## config.mk

```make
export PLATFORM = ihp-sg13g2
export DESIGN_NAME = ufo_pass_scheduler
export DESIGN_NICKNAME = d
export VERILOG_FILES = /design/src/rtl/ufo_pass_scheduler.sv
export SDC_FILE = /design/constraint.sdc
export NUM_CORES = 1
export LEC_CHECK = 0
export BUFFER_PORTS_ARGS = -buffer_cell sg13g2_buf_2
export CORE_UTILIZATION = 56
export CTS_CLUSTER_SIZE = 8
export DETAILED_ROUTE_END_ITERATION = 10
export GPL_ROUTABILITY_DRIVEN = 0
export GPL_TIMING_DRIVEN = 0
export PLACE_DENSITY = 0.78
export RECOVER_POWER = 25
export SLEW_MARGIN = 20
export SYNTH_ARGS = -nofsm -noshare
export SYNTH_HDL_FRONTEND = slang
export SYNTH_SLANG_ARGS = --single-unit
```

## constraint.sdc

```tcl
create_clock -name clk -period 1.6 [get_ports clk]
set_clock_uncertainty 0.05 [all_clocks]
set_input_delay 0.08 -clock clk [delete_from_list [all_inputs] [get_ports clk]]
set_output_delay 0.08 -clock clk [all_outputs]
set_load 0.01 [all_outputs]
```

## src/rtl/ufo_pass_scheduler.sv

```systemverilog
// ufo_pass_scheduler: launches the bonus UFO after a pseudo-random frame gap, tracks the pass and runs the explosion hold-off.
// Optional feature: define UFO_ALT_DIR_EN to alternate the flight direction on every launch (otherwise direction is 0).
module ufo_pass_scheduler #(
  parameter int unsigned MIN_GAP_FRAMES      = 64,
  parameter int unsigned GAP_RAND_BITS       = 7,
  parameter int unsigned EXPLODE_FRAMES      = 16,
  parameter int unsigned PASS_TIMEOUT_FRAMES = 300,
  parameter logic [15:0] LFSR_SEED           = 16'hACE1
) (
  input  logic       clk,
  input  logic       resetN,
  input  logic       startOfFrame,
  input  logic       enable,
  input  logic       shipHit,
  input  logic       shipExited,
  output logic       launch,
  output logic       shipActive,
  output logic       exploding,
  output logic       direction,
  output logic [8:0] bonusScore,
  output logic       scoreValid,
  output logic [7:0] passCount
);

  typedef enum logic [1:0] {IDLE, WAIT_GAP, FLYING, EXPLODE} state_t;

  localparam logic [9:0] TIMEOUT_LD = 10'(PASS_TIMEOUT_FRAMES);
  localparam logic [9:0] EXPL_LD    = 10'(EXPLODE_FRAMES);

  state_t      state, state_nxt;
  logic [9:0]  cnt, cnt_nxt;
  logic [15:0] lfsr;
  logic        launch_nxt, active_nxt, expl_nxt, sv_nxt;
  logic [8:0]  score_nxt;
  logic [7:0]  pc_nxt;
  logic        frame_end;
  logic [9:0]  gap_val;

  // Gap reload: minimum plus masked LFSR bits, clamped so it never wraps the 10-bit counter.
  function automatic logic [9:0] gap_sat(input logic [15:0] l);
    logic [15:0] mask;
    logic [16:0] sum;
    mask = 16'((32'd1 << GAP_RAND_BITS) - 32'd1);
    sum  = 17'(MIN_GAP_FRAMES) + {1'b0, l & mask};
    if (sum > 17'd1023) gap_sat = 10'd1023;
    else                gap_sat = sum[9:0];
  endfunction

  function automatic logic [8:0] score_lut(input logic [1:0] sel);
    case (sel)
      2'd0:    score_lut = 9'd50;
      2'd1:    score_lut = 9'd100;
      2'd2:    score_lut = 9'd150;
      default: score_lut = 9'd300;
    endcase
  endfunction

  assign gap_val = gap_sat(lfsr);

  // Free-running Fibonacci LFSR, taps 16,14,13,11
  always_ff @(posedge clk or negedge resetN) begin
    if (!resetN) lfsr <= LFSR_SEED;
    else         lfsr <= {lfsr[14:0], lfsr[15] ^ lfsr[13] ^ lfsr[12] ^ lfsr[10]};
  end

  always_comb begin
    state_nxt  = state;
    cnt_nxt    = cnt;
    launch_nxt = 1'b0;
    active_nxt = shipActive;
    expl_nxt   = exploding;
    sv_nxt     = 1'b0;
    score_nxt  = bonusScore;
    pc_nxt     = passCount;
    frame_end  = startOfFrame && (cnt == 10'd1);
    if (!enable) begin
      state_nxt  = IDLE;
      cnt_nxt    = '0;
      active_nxt = 1'b0;
      expl_nxt   = 1'b0;
    end else begin
      case (state)
        IDLE: begin
          active_nxt = 1'b0;
          expl_nxt   = 1'b0;
          state_nxt  = WAIT_GAP;
          cnt_nxt    = gap_val;
        end
        WAIT_GAP: begin
          if (frame_end) begin
            launch_nxt = 1'b1;
            active_nxt = 1'b1;
            pc_nxt     = passCount + 8'd1;
            state_nxt  = FLYING;
            cnt_nxt    = TIMEOUT_LD;
          end else if (startOfFrame) begin
            cnt_nxt = cnt - 10'd1;
          end
        end
        FLYING: begin
          if (shipHit) begin
            active_nxt = 1'b0;
            expl_nxt   = 1'b1;
            sv_nxt     = 1'b1;
            score_nxt  = score_lut(lfsr[1:0]);
            state_nxt  = EXPLODE;
            cnt_nxt    = EXPL_LD;
          end else if (shipExited || frame_end) begin
            active_nxt = 1'b0;
            state_nxt  = WAIT_GAP;
            cnt_nxt    = gap_val;
          end else if (startOfFrame) begin
            cnt_nxt = cnt - 10'd1;
          end
        end
        EXPLODE: begin
          if (frame_end) begin
            expl_nxt  = 1'b0;
            state_nxt = WAIT_GAP;
            cnt_nxt   = gap_val;
          end else if (startOfFrame) begin
            cnt_nxt = cnt - 10'd1;
          end
        end
        default: begin
          state_nxt = IDLE;
          cnt_nxt   = '0;
        end
      endcase
    end
  end

  always_ff @(posedge clk or negedge resetN) begin
    if (!resetN) begin
      state      <= IDLE;
      cnt        <= '0;
      launch     <= 1'b0;
      shipActive <= 1'b0;
      exploding  <= 1'b0;
      scoreValid <= 1'b0;
      bonusScore <= '0;
      passCount  <= '0;
    end else begin
      state      <= state_nxt;
      cnt        <= cnt_nxt;
      launch     <= launch_nxt;
      shipActive <= active_nxt;
      exploding  <= expl_nxt;
      scoreValid <= sv_nxt;
      bonusScore <= score_nxt;
      passCount  <= pc_nxt;
    end
  end

`ifdef UFO_ALT_DIR_EN
  logic dir_nxt;

  // Direction flips together with the launch pulse and holds for the whole pass
  always_comb begin
    dir_nxt = direction;
    if (launch_nxt) dir_nxt = ~direction;
  end

  always_ff @(posedge clk or negedge resetN) begin
    if (!resetN) direction <= 1'b0;
    else         direction <= dir_nxt;
  end
`else
  assign direction = 1'b0;
`endif

endmodule

```

## ihp-sg13g2_excerpts/config.mk

```make
# Excerpt of ihp-sg13g2/config.mk
# A value set with ?= is a default, which the design's own settings replace.
export DONT_USE_CELLS += \
sg13g2_lgcp_1 \
sg13g2_sighold \
sg13g2_slgcp_1 \
sg13g2_dfrbp_2
export IO_PLACER_V ?= Metal2
export IO_PLACER_H ?= Metal3
export MIN_ROUTING_LAYER    ?= Metal2
export MAX_ROUTING_LAYER    ?= Metal5
```

## ihp-sg13g2_excerpts/tech.lef

```lef
# Excerpt of ihp-sg13g2/lef/sg13g2_tech.lef
LAYER Metal1
  TYPE ROUTING ;
  DIRECTION HORIZONTAL ;
  PITCH 0.42 ;
  WIDTH 0.16 ;
END Metal1
LAYER Metal2
  TYPE ROUTING ;
  DIRECTION VERTICAL ;
  PITCH 0.48 ;
  WIDTH 0.20 ;
END Metal2
LAYER Metal3
  TYPE ROUTING ;
  DIRECTION HORIZONTAL ;
  PITCH 0.42 ;
  WIDTH 0.20 ;
END Metal3
LAYER Metal4
  TYPE ROUTING ;
  DIRECTION VERTICAL ;
  PITCH 0.48 ;
  WIDTH 0.20 ;
END Metal4
LAYER Metal5
  TYPE ROUTING ;
  DIRECTION HORIZONTAL ;
  PITCH 0.42 ;
  WIDTH 0.20 ;
END Metal5
# Excerpt of ihp-sg13g2/lef/sg13g2_stdcell.lef
SITE CoreSite
  CLASS CORE ;
  SIZE 0.48 BY 3.78 ;
END CoreSite
```

## ihp-sg13g2_excerpts/setRC.tcl

```tcl
# Excerpt of ihp-sg13g2/setRC.tcl
# Resistance in kohm and capacitance in pF, per um of wire. Final timing uses extracted values instead.
set_layer_rc -layer Metal2 -resistance 2.53519E-03 -capacitance 1.69121E-04
set_layer_rc -layer Metal3 -resistance 1.54329E-03 -capacitance 1.82832E-04
set_layer_rc -layer Metal4 -resistance 6.31424E-04 -capacitance 1.66454E-04
set_layer_rc -layer Metal5 -resistance 6.84051E-04 -capacitance 8.57431E-05
set_wire_rc -signal -resistance 2.07259E-03 -capacitance 1.73072E-04
set_wire_rc -clock -resistance 2.48603E-03 -capacitance 1.44812E-04
```

## ihp-sg13g2_excerpts/cells.lib

```liberty
/* Excerpt of the cell library that the flow read, with its values unchanged. It holds, for a
   selection of cell families, the type with the most total area after synthesis. Some cells of the
   worst setup path after synthesis are included. Some of that path's arcs have their delay table,
   with only the index points near the path's slews and loads. Of an arc's conditions, only those
   that set its delay on the path are kept. Other cells, attributes and tables are omitted. */
/* ihp-sg13g2/lib/sg13g2_stdcell_typ_1p20V_25C.lib */
library (sg13g2_stdcell_typ_1p20V_25C) {
  delay_model : table_lookup;
  capacitive_load_unit (1,pf);
  leakage_power_unit : "1pW";
  time_unit : "1ns";
  voltage_unit : "1V";
  nom_temperature : 25;
  nom_voltage : 1.2;
  operating_conditions (sg13g2_stdcell_typ_1p20V_25C) {
    process : 1;
    temperature : 25;
    voltage : 1.2;
  }
  lu_table_template (TIMING_DELAY_7x7ds1) {
    variable_1 : input_net_transition;
    variable_2 : total_output_net_capacitance;
  }
  cell (sg13g2_a22oi_1) {
    area : 10.8486;
    pin (Y) {
      direction : "output";
      function : "!((A1*A2)+(B1*B2))";
      timing () {
        related_pin : "B1";
        timing_sense : negative_unate;
        timing_type : combinational;
        when : "(A1 * !A2)";
        cell_fall (TIMING_DELAY_7x7ds1) {
          index_1 ("0.0186, 0.0966");
          index_2 ("0.001, 0.0234, 0.039");
          values ( \
            "0.0392895, 0.132523, 0.196442", \
            "0.0650739, 0.169775, 0.234439" \
          );
        }
      }
    }
    pin (A1) {
      direction : "input";
      capacitance : 0.00310361;
    }
    pin (A2) {
      direction : "input";
      capacitance : 0.00309569;
    }
    pin (B1) {
      direction : "input";
      capacitance : 0.00303787;
    }
    pin (B2) {
      direction : "input";
      capacitance : 0.00301539;
    }
  }
  cell (sg13g2_dfrbpq_1) {
    area : 48.9888;
    cell_leakage_power : 510.516;
    pin (Q) {
      direction : "output";
      function : "IQ";
      timing () {
        related_pin : "CLK";
        timing_sense : non_unate;
        timing_type : rising_edge;
        cell_fall (TIMING_DELAY_7x7ds1) {
          index_1 ("0.0186, 0.0966, 0.174");
          index_2 ("0.001, 0.0234");
          values ( \
            "0.154285, 0.209118", \
            "0.191894, 0.246853", \
            "0.217177, 0.272107" \
          );
        }
      }
    }
    pin (CLK) {
      direction : "input";
      capacitance : 0.00276968;
    }
    pin (D) {
      direction : "input";
      capacitance : 0.00141962;
    }
    pin (RESET_B) {
      direction : "input";
      capacitance : 0.00508666;
    }
    ff (IQ,IQN) {
      clear : "RESET_B'";
      clocked_on : "CLK";
      next_state : "D";
    }
  }
  cell (sg13g2_inv_1) {
    area : 5.4432;
    cell_leakage_power : 63.0032;
    pin (Y) {
      direction : "output";
      function : "!(A)";
    }
    pin (A) {
      direction : "input";
      capacitance : 0.00286745;
    }
  }
  cell (sg13g2_o21ai_1) {
    area : 9.072;
    cell_leakage_power : 126.64;
    pin (Y) {
      direction : "output";
      function : "!((A1+A2)*B1)";
      timing () {
        related_pin : "B1";
        timing_sense : negative_unate;
        timing_type : combinational;
        when : "(!A1 * A2)";
        cell_rise (TIMING_DELAY_7x7ds1) {
          index_1 ("0.0186, 0.0966, 0.174");
          index_2 ("0.001, 0.0234, 0.039");
          values ( \
            "0.0262113, 0.103863, 0.156151", \
            "0.049992, 0.147256, 0.200681", \
            "0.0625123, 0.18345, 0.241251" \
          );
        }
      }
    }
    pin (A1) {
      direction : "input";
      capacitance : 0.00337155;
    }
    pin (A2) {
      direction : "input";
      capacitance : 0.0033406;
    }
    pin (B1) {
      direction : "input";
      capacitance : 0.00320963;
    }
  }
  cell (sg13g2_or4_1) {
    area : 14.5152;
    pin (X) {
      direction : "output";
      function : "(A+B+C+D)";
      timing () {
        related_pin : "B";
        timing_sense : positive_unate;
        timing_type : combinational;
        cell_fall (TIMING_DELAY_7x7ds1) {
          index_1 ("0.0186, 0.0966");
          index_2 ("0.001, 0.0234");
          values ( \
            "0.181325, 0.268258", \
            "0.207851, 0.294941" \
          );
        }
      }
    }
    pin (A) {
      direction : "input";
      capacitance : 0.00258785;
    }
    pin (B) {
      direction : "input";
      capacitance : 0.00249715;
    }
    pin (C) {
      direction : "input";
      capacitance : 0.00246439;
    }
    pin (D) {
      direction : "input";
      capacitance : 0.00238229;
    }
  }
  cell (sg13g2_xnor2_1) {
    area : 14.5152;
    cell_leakage_power : 194.767;
    pin (Y) {
      direction : "output";
      function : "!(A^B)";
    }
    pin (A) {
      direction : "input";
      capacitance : 0.00562179;
    }
    pin (B) {
      direction : "input";
      capacitance : 0.00508831;
    }
  }
}
```

After elaboration in Yosys (flattened, before gate mapping):

Cells that the tools add are included.

* bits in registers: 49
* bits of input ports: 6

* reduce and logical (&&, ||, !) cells: 9
* eq/ne operators: 12
* multiplexer cells: 30
* $add $sub $neg: 3
* bitwise logic cells: 3
* magnitude comparators: 1

Operator list (count)
* 10-bit two-way mux: 7
* 10-bit case mux with 4 select lines: 1
* 9-bit case mux with 3 select lines: 1
* 3-bit AND reduction: 5
* 1-bit two-way mux: 13
* 10-bit by 1-bit == test with 1-bit output (second input constant): 1
* 8-bit by 10-bit > comparator with 1-bit output (second input constant): 1
* 2-bit two-way mux: 5
* 10-bit by 1-bit subtractor with 10-bit output (second input constant): 1
* 3-bit inequality test (second input constant): 3
* 7-bit by 7-bit adder with 8-bit output (first input constant): 1
* 8-bit by 1-bit adder with 8-bit output (second input constant): 1
* 4-bit by 1-bit inequality test with 1-bit output (second input constant): 2
* 2-bit case mux with 4 select lines: 1
* 2-bit == test (second input constant): 3
* 1-bit case mux with 3 select lines: 2
* 2-bit by 1-bit == test with 1-bit output (second input constant): 2
* 2-bit zero test: 2
* 4-bit inequality test (second input constant): 1
* 1-bit XOR: 3
* 1-bit logical AND: 1
* 1-bit logical OR: 1

Depth between registers and ports, before layout:

* depth in word-level cells: 7
* gate-level depth with buffers: 7
* mapped depth without buffers: 5

Worst setup path after synthesis:

No wires, ideal clock.

* path kind: register to register
* start: register cnt[5]
* end: register cnt[2]
* path buffers: 1
* required time: 1.422 ns
* slack: 0.432 ns
* arrival time: 0.990 ns
* stages on the path, launching flop included: 7
* clock period less this slack: 1.168 ns
* path through: dfrbpq_1 or4_1 nor3_2 a21o_1 buf_4 a22oi_1 o21ai_1

* cells in the longest elaborated chain, start to end: 7

RTL lines
* from (decl): RTL line 31 `logic [9:0] cnt, cnt_nxt;`
* from (signal assigned): RTL line 145 `cnt <= cnt_nxt;`
* 10-bit by 1-bit == test with 1-bit output (*): RTL line 75 `frame_end = startOfFrame && (cnt == 10'd1);`
* 1-bit logical AND (*): RTL line 75
* 1-bit logical OR: RTL line 108 `end else if (shipExited || frame_end) begin`
* 10-bit two-way mux: RTL line 108
* 10-bit two-way mux: RTL line 101 `if (shipHit) begin`
* 10-bit case mux with 4 select lines (*): RTL line 82 `case (state)`
* 10-bit two-way mux (*): RTL line 76 `if (!enable) begin`
* named net cnt_nxt[2]: RTL line 31

The timed path passes the listed nets; every way through them passes the cells marked *.
A chain may end at the register's enable or synchronous reset.

Worst setup path in the final report:

Same ends and word-level chain as after synthesis.

Cells and area after synthesis, for the excerpt's cell types:

Cells by type
* dfrbpq_1: count 46, area of all instances 2253.5 sq um
* xnor2_1: count 14, area of all instances 203.2 sq um
* o21ai_1: count 18, area of all instances 163.3 sq um
* inv_1: count 16, area of all instances 87.1 sq um
* or4_1: count 3, area of all instances 43.5 sq um
* a22oi_1: count 4, area of all instances 43.4 sq um
* types not in the excerpt (23): count 78, area of all instances 785.6 sq um
* total: count 179, area of all instances 3579.7 sq um

Worst setup path after synthesis, arc by arc:

No wires, ideal clock.

* path kind: register to register
* clock arrival at the launching flip-flop: 0.0000 ns

Arcs
* dfrbpq_1: arc CLK to Q, edge in and out rise to fall, input transition 0.0000 ns, fanout 3, output load 0.0114 pF, arc delay 0.1708 ns, arrival at the output 0.1708 ns
* or4_1: arc B to X, edge in and out fall to fall, input transition 0.0444 ns, fanout 4, output load 0.0205 pF, arc delay 0.2659 ns, arrival at the output 0.4367 ns
* nor3_2: arc A to Y, edge in and out fall to rise, input transition 0.0980 ns, fanout 7, output load 0.0241 pF, arc delay 0.1997 ns, arrival at the output 0.6364 ns
* a21o_1: arc A1 to X, edge in and out rise to rise, input transition 0.1942 ns, fanout 1, output load 0.0039 pF, arc delay 0.1561 ns, arrival at the output 0.7926 ns
* buf_4: arc A to X, edge in and out rise to rise, input transition 0.0362 ns, fanout 7, output load 0.0220 pF, arc delay 0.0975 ns, arrival at the output 0.8901 ns
* a22oi_1: arc B1 to Y, edge in and out rise to fall, input transition 0.0397 ns, fanout 1, output load 0.0031 pF, arc delay 0.0554 ns, arrival at the output 0.9454 ns
* o21ai_1: arc B1 to Y, edge in and out fall to rise, input transition 0.0723 ns, fanout 1, output load 0.0014 pF, arc delay 0.0442 ns, arrival at the output 0.9897 ns

* arrival time: 0.9897 ns
* required time: 1.4218 ns
* slack: 0.4321 ns

==> flow_summary.yaml <==
routing:
  drtAntennaViolNets: 0
  route.detailed.drc: 0
  wl_mm: 5.34
  wire_per_inst_um: 23.3
  via_count: 1342
  vias_per_cell: 5.86
  drt-pass1-iter-count: 4
  drt_iter0_markers: 93
sta:
  worst_pin_slew_ps: 313
  finalSetupViolations: 0
  final.period_utilization: 0.896
  rsz0062_at_grt: "false"
  drv_slew: 0
  finalHoldViolCount: 0
  tns_ps: 0
  fmax_mhz: 698
  max_slew_margin: 0.875
  drv_fanout: 0
  period_needed_ps: 1430
  hold_ws_ps: 25.7
floorplanning:
  tapCellCount: 0
  die_area_mm2: 0.0132
  die_height_um: 115
  start_util: 0.594
  die_x_um: 115
  core-area_mm2: 0.00602
  num_io_pins: 28
  num_rows: 20
setup_path:
  cp.required_ps: 1650
  cp-end-kind: "flip-flop"
  r2r_cells: 6
  cp.arrival_ps: 1480
  worstPathMaxFanout: 8
  critPathLaunchType: "flip-flop"
  worst-setup-path-type: "reg -> reg"
layout:
  finalNonFillerCells: 229
  utilization: 0.672
  drive_gt1_frac: 0.179
  nets: 235
  final_area_mm2: 0.00405
  syn_to_final_growth_pct: 13.1
  antennaDiodeCount: 0
cts:
  clockBufferDepth: 2
  cts_setup_buffers: 0
  root_buffer: "buf_4"
  clkSinkCount: 46
  clock_latency_ps: 220
  cts_resized: 0
  cts_buffers: 9
  clk_pin_slew_worst_paths_ps: 50
  h-tree-depth: 3
  cts_hold_buf: 0
  cts_tree: "built"
power:
  p_int_mw: 1.85
  p_sw_frac: 0.160
  p_comb_frac: 0.073
  clkPwrFrac: 0.203
  power.switching_mw: 0.352
  leakagePower_nw: 147
  seq_power_share: 0.724
  power_density_mw_per_mm2: 544
  ir_worst_vdd_mv: 3.86
flow_run:
  drv_cap: 0
synth:
  synth.avg_cell_area_um2: 20.0
  ys_seq_elements: 46
  synth_compound_area_frac: 0.0790
  synthSimpleGateAreaFrac: 0.148
  yosysWarnings: 1
  synth_xor_xnor_area_share: 0.0811
  synth_area_mm2: 0.00358
  synth-seq-area-share: 0.630
  synth_cells: 179
  synth_cell_types: 29
  synth_comb_area_leader: "simple AND/OR/NAND/NOR gates"
  synth_mux_area_frac: 0.0152
global_routing:
  grt_pass1_wl_mm: 8.96
  antenna_found_initial: 0
  overflow: 0
  grt_pass1_vias: 1470
  grt_max_degree: 9
  grt_usage: 0.0627
placed_design:
  numPortBuffers: 24
  placed_area_mm2: 0.00391
  post-place-cells: 218
  hpwl_mm: 4.09
min_path:
  hold_path.class: "in -> reg"
  whs_path_depth: 3
status:
  status: "finished clean"
[cells by family after synthesis]
logic type | after synthesis
simple gates | 55
flops | 46
compound gates | 29
buf+inv | 25
xor+xnor | 20
mux | 3
other cells | 1
[metrics by stage]
stage          power, mW  worst slack [ps]
2_1_floorplan       1.70               432
3_3_place_gp        1.76               309
3_5_place_dp        1.77               183
4_1_cts             2.21               172
5_1_grt             2.27              41.7
6_report            2.20               167
[worst paths after layout]
kind,startpoint,end,slack (ps)
setup / recovery,cnt[5],cnt[2],170
hold / removal,shipHit,exploding,30
setup reg to reg,cnt[5],cnt[2],170
hold reg to reg,lfsr[8],lfsr[9],150
max in group asynchronous,resetN,bonusScore[5],890
min in group asynchronous,resetN,state[1],80
[flip-flops by register name (all words and copies together), names as in the netlist]
name,cells
bonusScore,6
cnt,10
exploding,1
launch,1
lfsr,16
passCount,8
scoreValid,1
shipActive,1
state,2
[metal layers]
layer   wire, um  part of all wire  vias to the layer above  GRT usage
Metal5         0                 0                        -          0
Metal4       132             0.025                        0    0.00110
Metal3      2060              0.38                       30     0.0889
Metal2      3150              0.59                      592      0.171
Metal1         -                 -                      720          -
[placed cells by master (no fill, tap or decap)]
master    Yosys  routed
dfrbpq_1     46      46
buf_2         1      25
buf_1         7      21
inv_1        16      18
o21ai_1      18      18
xnor2_1      14      14
buf_4         1      10
nand2_1      10      10
nand2b_1      7       7
nor2_1        7       7
xor2_1        6       6
nor3_1        6       6
nor2b_1       5       5
a21oi_1       4       4
a22oi_1       4       4
nand3_1       4       4
or4_1         3       3
and2_1        3       3
mux2_1        3       3
nor4_2        2       2
nand2_2       2       2
or2_1         2       2
a21o_1        2       2
tielo         1       2
nand3b_1      1       1
nor3_2        1       1
a221oi_1      1       1
and3_1        1       1
nor2_2        1       1
[final cells by class]
| class | instances | area (um2) |
|---|---|---|
| plain buffers | 9 | 74.4 |
| clock buffers | 9 | 131 |
| clock inverters | 2 | 10.9 |
| fillers | 289 | 1980 |
| inverters | 16 | 87.1 |
| multi-input cells | 107 | 1160 |
| flip-flops and latches | 46 | 2250 |
| tie cells | 2 | 14.5 |
| repair buffers | 38 | 319 |
[cell usage after synthesis (all sizes together)]
library cell | instances | area share
or2 | 2 | 0.0051
dfrbpq | 46 | 0.63
nor3 | 7 | 0.020
nand2 | 12 | 0.026
xnor2 | 14 | 0.057
buf | 9 | 0.021
a22oi | 4 | 0.012
a21o | 2 | 0.0071
inv | 16 | 0.024
or4 | 3 | 0.012
nor4 | 2 | 0.012
a221oi | 1 | 0.0041
mux2 | 3 | 0.015
and2 | 3 | 0.0076
nand3b | 1 | 0.0035
and3 | 1 | 0.0035
nor2 | 8 | 0.017
nand3 | 4 | 0.010
tielo | 1 | 0.0020
xor2 | 6 | 0.024
nand2b | 7 | 0.018
o21ai | 18 | 0.046
nor2b | 5 | 0.013
a21oi | 4 | 0.010
[power groups by stage]
stage                     Clock, mW  Combinational, mW  Sequential, mW
after detailed placement          0              0.159            1.61
after global placement            0              0.146            1.61
after global routing          0.500              0.177            1.60
after CTS                     0.460              0.161            1.59
final                         0.447              0.160            1.59
after floorplan                   0             0.0876            1.61
[worst max-delay path, cell delays in order (launching register included)]
cell	delay (ps)
dfrbpq_1	200
or4_1	290
nor3_2	250
o21ai_1	160
nand2_2	70
buf_1	190
o21ai_1	110
Note: power is estimated with default switching activity, not from simulation.
